--- src/rtl/comb_pkg.sv ---
// Shared constants and FSM state type for the combination Wishbone slave.
package comb_pkg;

  localparam logic [7:0] REG_ID      = 8'h00;
  localparam logic [7:0] REG_WIN_LO  = 8'h01;
  localparam logic [7:0] REG_WIN_HI  = 8'h02;
  localparam logic [7:0] REG_FILTER  = 8'h03;
  localparam logic [7:0] REG_SEL     = 8'h04;
  localparam logic [7:0] REG_CAPTURE = 8'h05;
  localparam logic [7:0] REG_START   = 8'h06;
  localparam logic [7:0] REG_RESET   = 8'h07;
  localparam logic [7:0] REG_LUT     = 8'h08;
  localparam logic [7:0] REG_STATUS  = 8'h09;
  localparam logic [7:0] REG_RESULT  = 8'h0F;

  localparam logic [31:0] COMB_ID  = 32'h636F6D62;
  localparam logic [1:0]  LUT_WR   = 2'b10;
  localparam logic [1:0]  LUT_RD   = 2'b01;
  localparam logic [1:0]  LUT_IDLE = 2'b00;
  localparam logic [1:0]  SEL_HIST = 2'b10;
  localparam logic [1:0]  SEL_FIFO = 2'b01;

  typedef enum logic [1:0] {
    ST_IDLE,
    ST_LUT_WAIT,
    ST_RES_WAIT,
    ST_ACK
  } state_t;

endpackage

--- src/rtl/combination_wb_slave_if.sv ---
// Wishbone classic slave-side signal bundle for the combination register slave.
interface combination_wb_slave_if;
  logic        wb_cyc_i;
  logic        wb_stb_i;
  logic        wb_we_i;
  logic [7:0]  wb_adr_i;
  logic [31:0] wb_dat_i;
  logic [31:0] wb_dat_o;
  logic        wb_ack_o;

  modport master (output wb_cyc_i, wb_stb_i, wb_we_i, wb_adr_i, wb_dat_i,
                  input  wb_dat_o, wb_ack_o);
  modport slave  (input  wb_cyc_i, wb_stb_i, wb_we_i, wb_adr_i, wb_dat_i,
                  output wb_dat_o, wb_ack_o);
endinterface

--- src/rtl/combination_wb_slave.sv ---
// Wishbone register slave driving the combination core: config, LUT port and result pops.
// Optional watchdog on LUT/result waits is enabled with COMB_WB_TIMEOUT_EN.
module combination_wb_slave
  import comb_pkg::*;
#(
  parameter int unsigned CHANNELS       = 16,
  parameter int unsigned TIMEOUT_CYCLES = 4096,
  localparam int unsigned CW            = $clog2(CHANNELS + 1)
) (
  input  logic                  clk,
  input  logic                  rst,
  combination_wb_slave_if.slave wb,
  output logic [63:0]           window,
  output logic [CW-1:0]         filter_min,
  output logic [CW-1:0]         filter_max,
  output logic [1:0]            select_comb_fifo,
  output logic                  capture_enable,
  output logic                  start_reading,
  output logic                  reset_comb,
  input  logic                  reset_comb_done,
  output logic [1:0]            lut_WrRd,
  output logic [13:0]           lut_addr,
  output logic [CHANNELS:0]     lut_dat_i,
  input  logic [CHANNELS:0]     lut_dat_o,
  input  logic                  lut_ack,
  output logic                  ready_i,
  input  logic                  comb_out_vd,
  input  logic [32:0]           comb_count,
  input  logic                  ready_o
);

  state_t      state;
  logic        req_c;
  logic        timeout_sticky;
  logic [31:0] rd_data_c;
  logic [31:0] lut_rd_word_c;
  logic [31:0] result_word_c;
  logic        unused_lut_bits;

  assign req_c         = wb.wb_cyc_i & wb.wb_stb_i;
  assign lut_rd_word_c = {16'h0, lut_dat_o[CHANNELS], 15'(lut_dat_o[CW-2:0])};
  assign result_word_c = comb_count[32] ? 32'hFFFF_FFFF : comb_count[31:0];
  assign unused_lut_bits = ^lut_dat_o[CHANNELS-1:CW-1];

`ifdef COMB_WB_TIMEOUT_EN
  localparam int unsigned TW = $clog2(TIMEOUT_CYCLES + 1);
  logic [TW-1:0] wait_cnt;
`else
  assign timeout_sticky = 1'b0;
`endif

  // Register read mux for single-cycle accesses
  always_comb begin
    rd_data_c = '0;
    case (wb.wb_adr_i)
      REG_ID:      rd_data_c = COMB_ID;
      REG_WIN_LO:  rd_data_c = window[31:0];
      REG_WIN_HI:  rd_data_c = window[63:32];
      REG_FILTER:  rd_data_c = {16'(filter_max), 16'(filter_min)};
      REG_SEL:     rd_data_c = 32'(select_comb_fifo);
      REG_CAPTURE: rd_data_c = 32'(capture_enable);
      REG_START:   rd_data_c = 32'(start_reading);
      REG_RESET:   rd_data_c = 32'(reset_comb);
      REG_STATUS:  rd_data_c = {30'd0, timeout_sticky, ready_o};
      default:     rd_data_c = '0;
    endcase
  end

  always_ff @(posedge clk) begin
    if (rst) begin
      state            <= ST_IDLE;
      wb.wb_ack_o      <= 1'b0;
      wb.wb_dat_o      <= '0;
      window           <= '0;
      filter_min       <= '0;
      filter_max       <= CW'(CHANNELS);
      select_comb_fifo <= SEL_HIST;
      capture_enable   <= 1'b0;
      start_reading    <= 1'b0;
      reset_comb       <= 1'b0;
      lut_WrRd         <= LUT_IDLE;
      lut_addr         <= '0;
      lut_dat_i        <= '0;
      ready_i          <= 1'b0;
`ifdef COMB_WB_TIMEOUT_EN
      timeout_sticky   <= 1'b0;
      wait_cnt         <= '0;
`endif
    end else begin
      if (reset_comb && reset_comb_done) reset_comb <= 1'b0;

      case (state)
        ST_IDLE: if (req_c) begin
          // Default path acks next cycle; LUT/result accesses override below
          state       <= ST_ACK;
          wb.wb_ack_o <= 1'b1;
          wb.wb_dat_o <= rd_data_c;
          if (wb.wb_we_i) begin
            case (wb.wb_adr_i)
              REG_WIN_LO:  window[31:0]     <= wb.wb_dat_i;
              REG_WIN_HI:  window[63:32]    <= wb.wb_dat_i;
              REG_FILTER: begin
                filter_min <= wb.wb_dat_i[CW-1:0];
                filter_max <= wb.wb_dat_i[16 +: CW];
              end
              REG_SEL:     select_comb_fifo <= wb.wb_dat_i[1:0];
              REG_CAPTURE: capture_enable   <= wb.wb_dat_i[0];
              REG_START:   start_reading    <= wb.wb_dat_i[0];
              REG_RESET:   reset_comb       <= wb.wb_dat_i[0];
              REG_LUT: begin
                lut_addr <= wb.wb_dat_i[29:16];
                if (wb.wb_dat_i[31:30] == LUT_WR) begin
                  lut_WrRd              <= LUT_WR;
                  lut_dat_i             <= '0;
                  lut_dat_i[CHANNELS]   <= wb.wb_dat_i[15];
                  lut_dat_i[CW-2:0]     <= wb.wb_dat_i[CW-2:0];
                  state                 <= ST_LUT_WAIT;
                  wb.wb_ack_o           <= 1'b0;
                end
              end
`ifdef COMB_WB_TIMEOUT_EN
              REG_STATUS:  timeout_sticky   <= 1'b0;
`endif
              default: ;
            endcase
          end else begin
            case (wb.wb_adr_i)
              REG_LUT: begin
                lut_WrRd    <= LUT_RD;
                state       <= ST_LUT_WAIT;
                wb.wb_ack_o <= 1'b0;
              end
              REG_RESULT: if (start_reading) begin
                ready_i     <= 1'b1;
                state       <= ST_RES_WAIT;
                wb.wb_ack_o <= 1'b0;
              end
              default: ;
            endcase
          end
        end

        ST_LUT_WAIT: if (lut_ack) begin
          if (lut_WrRd == LUT_RD) wb.wb_dat_o <= lut_rd_word_c;
          lut_WrRd    <= LUT_IDLE;
          wb.wb_ack_o <= 1'b1;
          state       <= ST_ACK;
        end

        ST_RES_WAIT: if (ready_i && comb_out_vd) begin
          wb.wb_dat_o <= result_word_c;
          ready_i     <= 1'b0;
          wb.wb_ack_o <= 1'b1;
          state       <= ST_ACK;
        end

        ST_ACK: begin
          wb.wb_ack_o <= 1'b0;
          state       <= ST_IDLE;
        end

        default: state <= ST_IDLE;
      endcase

`ifdef COMB_WB_TIMEOUT_EN
      // Watchdog: abandon a stalled LUT or result wait with an all-ones ack
      if (state == ST_IDLE) begin
        wait_cnt <= '0;
      end else if ((state == ST_LUT_WAIT && !lut_ack) ||
                   (state == ST_RES_WAIT && !(ready_i && comb_out_vd))) begin
        if (wait_cnt == TW'(TIMEOUT_CYCLES - 1)) begin
          lut_WrRd       <= LUT_IDLE;
          ready_i        <= 1'b0;
          wb.wb_dat_o    <= 32'hFFFF_FFFF;
          wb.wb_ack_o    <= 1'b1;
          timeout_sticky <= 1'b1;
          state          <= ST_ACK;
        end else begin
          wait_cnt <= wait_cnt + TW'(1);
        end
      end
`endif
    end
  end

endmodule

--- src/flat_wrapper.sv ---
// flat-port wrapper written by rule: the top's interface ports become plain ports
module combination_wb_slave_flat import comb_pkg::*;
#(
  parameter int unsigned CHANNELS       = 16,
  parameter int unsigned TIMEOUT_CYCLES = 4096,
  localparam int unsigned CW            = $clog2(CHANNELS + 1)
)
  (clk, rst, window, filter_min, filter_max, select_comb_fifo, capture_enable, start_reading, reset_comb, reset_comb_done, lut_WrRd, lut_addr, lut_dat_i, lut_dat_o, lut_ack, ready_i, comb_out_vd, comb_count, ready_o, wb_wb_cyc_i, wb_wb_stb_i, wb_wb_we_i, wb_wb_adr_i, wb_wb_dat_i, wb_wb_dat_o, wb_wb_ack_o);
  combination_wb_slave_if wb_i ();
  input  logic clk;
  input  logic rst;
  output logic [63:0] window;
  output logic [CW-1:0] filter_min;
  output logic [CW-1:0] filter_max;
  output logic [1:0] select_comb_fifo;
  output logic capture_enable;
  output logic start_reading;
  output logic reset_comb;
  input  logic reset_comb_done;
  output logic [1:0] lut_WrRd;
  output logic [13:0] lut_addr;
  output logic [CHANNELS:0] lut_dat_i;
  input  logic [CHANNELS:0] lut_dat_o;
  input  logic lut_ack;
  output logic ready_i;
  input  logic comb_out_vd;
  input  logic [32:0] comb_count;
  input  logic ready_o;
  input wire logic [$bits(wb_i.wb_cyc_i)-1:0] wb_wb_cyc_i;
  input wire logic [$bits(wb_i.wb_stb_i)-1:0] wb_wb_stb_i;
  input wire logic [$bits(wb_i.wb_we_i)-1:0] wb_wb_we_i;
  input wire logic [$bits(wb_i.wb_adr_i)-1:0] wb_wb_adr_i;
  input wire logic [$bits(wb_i.wb_dat_i)-1:0] wb_wb_dat_i;
  output wire logic [$bits(wb_i.wb_dat_o)-1:0] wb_wb_dat_o;
  output wire logic [$bits(wb_i.wb_ack_o)-1:0] wb_wb_ack_o;
  assign wb_i.wb_cyc_i = wb_wb_cyc_i;
  assign wb_i.wb_stb_i = wb_wb_stb_i;
  assign wb_i.wb_we_i = wb_wb_we_i;
  assign wb_i.wb_adr_i = wb_wb_adr_i;
  assign wb_i.wb_dat_i = wb_wb_dat_i;
  assign wb_wb_dat_o = wb_i.wb_dat_o;
  assign wb_wb_ack_o = wb_i.wb_ack_o;
  combination_wb_slave #(.CHANNELS(CHANNELS), .TIMEOUT_CYCLES(TIMEOUT_CYCLES)) u_core (.clk(clk), .rst(rst), .wb(wb_i), .window(window), .filter_min(filter_min), .filter_max(filter_max), .select_comb_fifo(select_comb_fifo), .capture_enable(capture_enable), .start_reading(start_reading), .reset_comb(reset_comb), .reset_comb_done(reset_comb_done), .lut_WrRd(lut_WrRd), .lut_addr(lut_addr), .lut_dat_i(lut_dat_i), .lut_dat_o(lut_dat_o), .lut_ack(lut_ack), .ready_i(ready_i), .comb_out_vd(comb_out_vd), .comb_count(comb_count), .ready_o(ready_o));
endmodule
--- config.mk ---
export PLATFORM = asap7
export DESIGN_NAME = combination_wb_slave_flat
export DESIGN_NICKNAME = d
export VERILOG_FILES = /design/src/rtl/comb_pkg.sv /design/src/rtl/combination_wb_slave_if.sv /design/src/rtl/combination_wb_slave.sv /design/src/flat_wrapper.sv
export SDC_FILE = /design/constraint.sdc
export NUM_CORES = 1
export LEC_CHECK = 0
export ABC_AREA = 1
export BUFFER_PORTS_ARGS = -buffer_cell BUFx2_ASAP7_75t_R
export CORE_MARGIN = 2
export CORE_UTILIZATION = 54
export CORNER = BC
export DETAILED_ROUTE_END_ITERATION = 16
export GPL_TIMING_DRIVEN = 0
export HOLD_SLACK_MARGIN = 6.0
export PLACE_DENSITY = 0.95
export SLEW_MARGIN = 20
export SYNTH_ARGS = -nofsm -noshare
export SYNTH_HDL_FRONTEND = slang
export SYNTH_SLANG_ARGS = --single-unit
--- constraint.sdc ---
# times in ps, capacitances in fF
create_clock -name clk -period 250 [get_ports clk]
set_input_delay 50 -clock clk [delete_from_list [all_inputs] [get_ports clk]]
set_output_delay 50 -clock clk [all_outputs]
set_load 2 [all_outputs]
# Word level (Yosys, flattened, before mapping)
# Cells that the tools add are included.
dict set report op_classes {
  muxes 43
  reduce_logical 19
  bitwise 1
  n_eq_ne 24
}
# cell count
set op_table {}
lappend op_table {{32-bit case mux with 9 select lines} 1}
lappend op_table {{32-bit two-way mux} 5}
lappend op_table {{32-bit case mux with 3 select lines} 1}
lappend op_table {{8-bit by 3-bit equality test with 1-bit output, second input constant} 4}
lappend op_table {{4-bit AND reduction} 7}
lappend op_table {{8-bit by 4-bit equality test with 1-bit output, second input constant} 3}
lappend op_table {{2-bit two-way mux} 12}
lappend op_table {{1-bit two-way mux} 18}
lappend op_table {{8-bit by 2-bit equality test with 1-bit output, second input constant} 2}
lappend op_table {{5-bit AND reduction} 3}
lappend op_table {{8-bit by 1-bit equality test with 1-bit output, second input constant} 1}
lappend op_table {{8-bit zero test} 1}
lappend op_table {{2-bit by 1-bit != test with 1-bit output, second input constant} 4}
lappend op_table {{2-bit != test, second input constant} 4}
lappend op_table {{2-bit case mux with 2 select lines} 2}
lappend op_table {{2-bit case mux with 4 select lines} 1}
lappend op_table {{2-bit equality test, second input constant} 3}
lappend op_table {{6-bit AND reduction} 1}
lappend op_table {{2-bit by 1-bit equality test with 1-bit output, second input constant} 2}
lappend op_table {{1-bit case mux with 2 select lines} 2}
lappend op_table {{1-bit case mux with 4 select lines} 1}
lappend op_table {{2-bit nonzero test} 2}
lappend op_table {{3-bit by 2-bit != test with 1-bit output, second input constant} 1}
lappend op_table {{3-bit AND reduction} 1}
lappend op_table {{4 further kinds} 5}
dict set report word_totals {
  out_inout_bits 146
  ff_bits 136
  inputBits 99
  word_cells 102
}

# Depth between registers and ports, before layout
dict set report logic_depth {
  depth_word 6
  mapped_depth 11
  ltp_nobuf 9
}

# Worst setup path after synthesis
# Ideal clock, no wire load.
dict set report synth_path {
  path_type {input to register}
  start {input port wb_wb_adr_i[1]}
  end {register u_core.window[21]}
  n_path_buf 2
  required_ps 234.8
  setup_ps 15.2
  arrival_time_ps 198.7
  setup_slack_ps 36.1
  path_stages 9
  cell_sequence {BUFx6f > INVx4 > NAND2x2 > NOR2x2 > NAND2x2 > NOR2x2 > BUFx6f > NAND2x1 > OA211x2}
}
dict set report synth_via {
  elab_chain_len 2
}
# element line
set synth_lines {}
lappend synth_lines {{from (decl)} flat_wrapper.sv:32} ;# input wire logic [$bits(wb_i.wb_adr_i)-1:0] wb_wb_adr_i;
lappend synth_lines {{8-bit by 1-bit equality test with 1-bit output} combination_wb_slave.sv:99} ;# case (wb.wb_adr_i)
lappend synth_lines {{4-bit AND reduction (no line)} n/a}
lappend synth_lines {{to (signal assigned)} combination_wb_slave.sv:100} ;# REG_WIN_LO: window[31:0] <= wb.wb_dat_i;
lappend synth_lines {{to (decl)} combination_wb_slave.sv:13} ;# output logic [63:0] window,
# No other way between the ends.
# A chain may end at the register's enable or synchronous reset.

# Worst setup path in the final report
dict set report layout_path {
  start {register u_core.state[0]}
  end {register, netlist name u_core.wb.wb_dat_o[20]}
}
dict set report layout_via {
  elab_chain_len 3
  elab_cells_between_ends 10
  cone_classes {6 x eq/ne; 1 x mux; 3 x reduce/logical}
}
# element line
set layout_lines {}
lappend layout_lines {{from (decl)} combination_wb_slave.sv:32} ;# state_t state;
lappend layout_lines {{from (signal assigned)} combination_wb_slave.sv:71} ;# state <= ST_IDLE;
lappend layout_lines {{from (signal assigned)} combination_wb_slave.sv:95} ;# state <= ST_ACK;
lappend layout_lines {{from (signal assigned)} combination_wb_slave.sv:117} ;# state <= ST_LUT_WAIT;
lappend layout_lines {{2-bit by 1-bit equality test with 1-bit output, or another cell as far along} combination_wb_slave.sv:92} ;# case (state)
lappend layout_lines {{2-bit by 1-bit != test with 1-bit output (no line), or another cell as far along} n/a}
lappend layout_lines {{5-bit AND reduction (no line)} n/a}
# Several ways; a longest one is shown, not always the timed one.

==> run_summary.xml <==
<?xml version="1.0" encoding="UTF-8"?>
<metrics>
  <group name="clock_tree">
    <metric name="cts_root_buf" unit="">BUFx4_ASAP7_75t_R</metric>
    <metric name="cts-buffers-inserted" unit="">17</metric>
    <metric name="cts.repair_timing.setup_buffer_count" unit="">0</metric>
    <metric name="cts_resized" unit="">0</metric>
    <metric name="clock_tree_from_tritoncts" unit="">done</metric>
    <metric name="cts-root-to-sink-buffers" unit="">2</metric>
    <metric name="clk_slew_on_worst_s_h_paths" unit="ps">12</metric>
    <metric name="cts_max_level" unit="">4</metric>
    <metric name="worst_skew_pair.late_latency" unit="ps">64</metric>
    <metric name="cts.sinks" unit="">136</metric>
    <metric name="cts_hold_repair.buffers" unit="">13</metric>
  </group>
  <group name="sta">
    <metric name="final-max-slew-violation-count" unit="">0</metric>
    <metric name="post-route-worst-setup-slack" unit="ps">10.9</metric>
    <metric name="worst_clock_skew" unit="ps">5.76</metric>
    <metric name="hold_violations" unit="">0</metric>
    <metric name="min_period" unit="ps">239</metric>
    <metric name="layout_worst_path_cycle_share" unit="%">95.6</metric>
    <metric name="max_freq" unit="GHz">4.18</metric>
    <metric name="grt_setup_unrepaired" unit="">false</metric>
    <metric name="timing_worst_slew_pin_value" unit="ps">89.7</metric>
    <metric name="worst_hold_slack" unit="ps">8.15</metric>
    <metric name="headroom_to_the_max_slew_limit" unit="%">72.0</metric>
    <metric name="fin_tns_setup" unit="ps">0</metric>
    <metric name="final_setup_violation_count" unit="">0</metric>
  </group>
  <group name="synth">
    <metric name="ys_ff_latch" unit="">136</metric>
    <metric name="post-synth-top-area-fraction" unit="%">36.5</metric>
    <metric name="post_synth_main_area_contributors" unit="">DFFHQNx1_ASAP7_75t_R, NAND2x1_ASAP7_75t_R, INVx1_ASAP7_75t_R</metric>
    <metric name="synthCells" unit="">926</metric>
    <metric name="ys_async_sr_fraction" unit="%">0</metric>
    <metric name="synth_sequential_area_ratio" unit="%">36.5</metric>
    <metric name="ys.flop_type" unit="">DFFHQNx1_ASAP7_75t_R</metric>
    <metric name="synth.cell_area" unit="um2">109</metric>
    <metric name="yosys.area.top_type" unit="">DFFHQNx1_ASAP7_75t_R</metric>
    <metric name="netlist-cell-type-count" unit="">27</metric>
    <metric name="synth-warning-count" unit="">1</metric>
    <metric name="synth_area_per_cell" unit="um2">0.117</metric>
  </group>
  <group name="worst_setup_path">
    <metric name="rr_startpoint" unit="">u_core.state[0]$_SDFFE_PP0P_</metric>
    <metric name="data_required_time_of_the_critical_path" unit="ps">301</metric>
    <metric name="worstSetupEndpoint" unit="">u_core.wb.wb_dat_o[20]$_SDFFE_PP0P_</metric>
    <metric name="r2r-end" unit="">u_core.wb.wb_dat_o[20]$_SDFFE_PP0P_</metric>
    <metric name="worst-endpoint-arrival" unit="ps">290</metric>
    <metric name="crit_path_start" unit="">u_core.state[0]$_SDFFE_PP0P_</metric>
    <metric name="critical_path_peak_fanout" unit="">8</metric>
    <metric name="worst_r2r_path_cells" unit="">6</metric>
    <metric name="timing.reg2reg.setup_slack" unit="ps">11</metric>
    <metric name="setup.worst_path.start_class" unit="">flip-flop</metric>
    <metric name="endpoint_kind" unit="">flip-flop</metric>
    <metric name="crit_type" unit="">flip-flop to flip-flop</metric>
  </group>
  <group name="global_route">
    <metric name="largest_net_degree_at_the_start_of_global_routing" unit="">17</metric>
    <metric name="grt_overflow_total" unit="">0</metric>
    <metric name="first_global_vias" unit="">8072</metric>
    <metric name="track_usage" unit="%">11.1</metric>
    <metric name="wire_length_of_the_first_global_routing_pass" unit="mm">4.53</metric>
  </group>
  <group name="power_and_ir_drop">
    <metric name="total_switching_power" unit="mW">1.03</metric>
    <metric name="internal-power" unit="mW">1.96</metric>
    <metric name="power_density" unit="mW/mm2">22200</metric>
    <metric name="power.switching_fraction" unit="%">34.5</metric>
    <metric name="p_comb_share" unit="%">34.9</metric>
    <metric name="totalPowerFinal" unit="mW">2.99</metric>
    <metric name="share_clk_of_total_power" unit="%">32.2</metric>
    <metric name="vdd_ir_drop_max" unit="mV">7.38</metric>
    <metric name="p_leak" unit="nW">88.3</metric>
    <metric name="share_seq_of_total_power" unit="%">32.9</metric>
  </group>
  <group name="floorplan">
    <metric name="core_area" unit="um2">194</metric>
    <metric name="floorplan.die.width" unit="um">18.2</metric>
    <metric name="die_height" unit="um">18.2</metric>
    <metric name="initial_core_util" unit="%">55.9</metric>
    <metric name="design.portCount" unit="">245</metric>
    <metric name="overall_die_area" unit="um2">330</metric>
    <metric name="row_count" unit="">51</metric>
  </group>
  <group name="route">
    <metric name="drt_first_iter_violations" unit="">141</metric>
    <metric name="vias" unit="">9038</metric>
    <metric name="routed_via_density" unit="">6.95</metric>
    <metric name="iteration_count_of_the_initial_detailed_routing_pass" unit="">4</metric>
    <metric name="antenna_left" unit="">0</metric>
    <metric name="wl_per_cell" unit="um">2.38</metric>
    <metric name="wirelength" unit="mm">3.10</metric>
    <metric name="detail_route.drc_violations" unit="">0</metric>
  </group>
  <group name="placement">
    <metric name="preCtsSetupSlack" unit="ps">1.70</metric>
    <metric name="placed_cells" unit="">1257</metric>
    <metric name="portBuffers" unit="">218</metric>
    <metric name="gp_routability_congestion" unit="">0.595</metric>
    <metric name="place_hpwl" unit="mm">2.49</metric>
  </group>
  <group name="final_layout">
    <metric name="share_of_layout_cells_above_drive_strength_1" unit="%">39.5</metric>
    <metric name="design.final.nets" unit="">1287</metric>
    <metric name="fill_cell_total_of_the_finished_layout" unit="">949</metric>
    <metric name="growth_of_design_area_from_synthesis_to_finish" unit="%">24.1</metric>
    <metric name="final_cells" unit="">1301</metric>
    <metric name="antennaDiodeCount" unit="">0</metric>
  </group>
  <group name="flow_run">
    <metric name="drv.max_cap_violation_count" unit="">0</metric>
  </group>
  <group name="run_status">
    <metric name="outcome" unit="">complete, no violations</metric>
  </group>
  <group name="hold_path">
    <metric name="worstHoldPathType" unit="">input pin to flip-flop</metric>
  </group>
</metrics>
[routing by layer]
layer	track usage (%)	vias up	routed length, um
M2	23.2	4684	1000
M5	3.97	2	191
M7	0	-	0
M4	5.96	164	505
M3	21.5	745	1390
M1	-	3443	-
M6	0	0	0
[power groups by stage]
stage	registers [mW]	clock network [mW]	logic, mW
finish	0.984	0.961	1.04
global placement	1.01	0	1.03
floorplan	1.01	0	0.840
global route	0.986	0.988	1.09
CTS	0.985	0.960	1.04
detailed placement	1.01	0	1.04
[placed cells by master, fill, tap and decap left out, types with 2 or more instances in the layout]
cell	count
AND2x2_ASAP7_75t_R	11
AND3x1_ASAP7_75t_R	6
AO21x1_ASAP7_75t_R	52
AOI21x1_ASAP7_75t_R	58
BUFx10_ASAP7_75t_R	16
BUFx12_ASAP7_75t_R	4
BUFx2_ASAP7_75t_R	276
BUFx24_ASAP7_75t_R	2
BUFx3_ASAP7_75t_R	13
BUFx6f_ASAP7_75t_R	8
DFFHQNx1_ASAP7_75t_R	136
INVx1_ASAP7_75t_R	182
INVx2_ASAP7_75t_R	7
INVx3_ASAP7_75t_R	4
INVx5_ASAP7_75t_R	3
NAND2x1_ASAP7_75t_R	133
NAND2x2_ASAP7_75t_R	5
NAND3x1_ASAP7_75t_R	8
NOR2x1_ASAP7_75t_R	54
NOR2x2_ASAP7_75t_R	2
NOR3x1_ASAP7_75t_R	5
OA211x2_ASAP7_75t_R	64
OA21x2_ASAP7_75t_R	55
OAI21x1_ASAP7_75t_R	68
OR4x1_ASAP7_75t_R	8
TIELOx1_ASAP7_75t_R	12
[state kept, by name, indices dropped and copies added, names as in the netlist]
register and cells:
u_core.window 64, u_core.wb.wb_dat_o 32, u_core.lut_addr 14, u_core.filter_max 5, u_core.filter_min 5, u_core.lut_dat_i 5, u_core.lut_WrRd 2, u_core.select_comb_fifo 2
u_core.state 2, u_core.capture_enable 1, u_core.ready_i 1, u_core.reset_comb 1, u_core.start_reading 1, u_core.wb.wb_ack_o 1
[cell families after synthesis]
family / synth area share, %
other: 0.0403
DFF: 36.5
AOI/OAI and AO/OA: 30.0
buffers and inverters: 13.0
and+or+nand+nor: 20.4
[critical path: stages (launching register included)]
cell and delay, ps:
DFFHQNx1_ASAP7_75t_R 51, INVx1_ASAP7_75t_R 24, NAND2x1_ASAP7_75t_R 31, NAND2x1_ASAP7_75t_R 28, INVx1_ASAP7_75t_R 51, OAI21x1_ASAP7_75t_R 24, AOI21x1_ASAP7_75t_R 11
[area by class of cell]
type | count | area [um2] | share of cell area (%)
Buffer | 66 | 5.63 | 4.18
Tap cell | 102 | 2.97 | 2.21
Clock buffer | 23 | 5.18 | 3.84
Multi-Input combinational cell | 533 | 54.7 | 40.7
Timing Repair Buffer | 232 | 16.9 | 12.6
Tie cell | 12 | 0.525 | 0.390
Clock inverter | 7 | 0.598 | 0.444
Sequential cell | 136 | 39.7 | 29.4
Inverter | 190 | 8.46 | 6.28
[cell usage after synthesis, types with 11 or more instances]
library cell          instances
AND2x2_ASAP7_75t_R           11
AO21x1_ASAP7_75t_R           52
AOI21x1_ASAP7_75t_R          58
BUFx2_ASAP7_75t_R            44
BUFx3_ASAP7_75t_R            13
DFFHQNx1_ASAP7_75t_R        136
INVx1_ASAP7_75t_R           182
NAND2x1_ASAP7_75t_R         133
NOR2x1_ASAP7_75t_R           54
OA211x2_ASAP7_75t_R          64
OA21x2_ASAP7_75t_R           55
OAI21x1_ASAP7_75t_R          68
[worst min-delay path by stage]
stage	from	endpoint	slack, ps	depth (start not counted)
floorplan	u_core.ready_i$_SDFFE_PP0P_	u_core.ready_i$_SDFFE_PP0P_	39	1
global placement	u_core.ready_i$_SDFFE_PP0P_	u_core.ready_i$_SDFFE_PP0P_	40	1
detailed placement	u_core.ready_i$_SDFFE_PP0P_	u_core.ready_i$_SDFFE_PP0P_	41	1
CTS	wb_wb_dat_i[13]	u_core.window[45]$_SDFFE_PP0P_	6	2
global route	wb_wb_dat_i[9]	u_core.window[41]$_SDFFE_PP0P_	6	2
finish	wb_wb_dat_i[13]	u_core.window[45]$_SDFFE_PP0P_	8	2
[stage by stage]
step	cell area [um2]	utilization [%]
after floorplan	109	-
after global placement	128	65.9
after detailed placement	128	65.9
after CTS	135	69.4
after global routing	135	69.4
final	135	69.4
(Power assumes the default switching activity.)
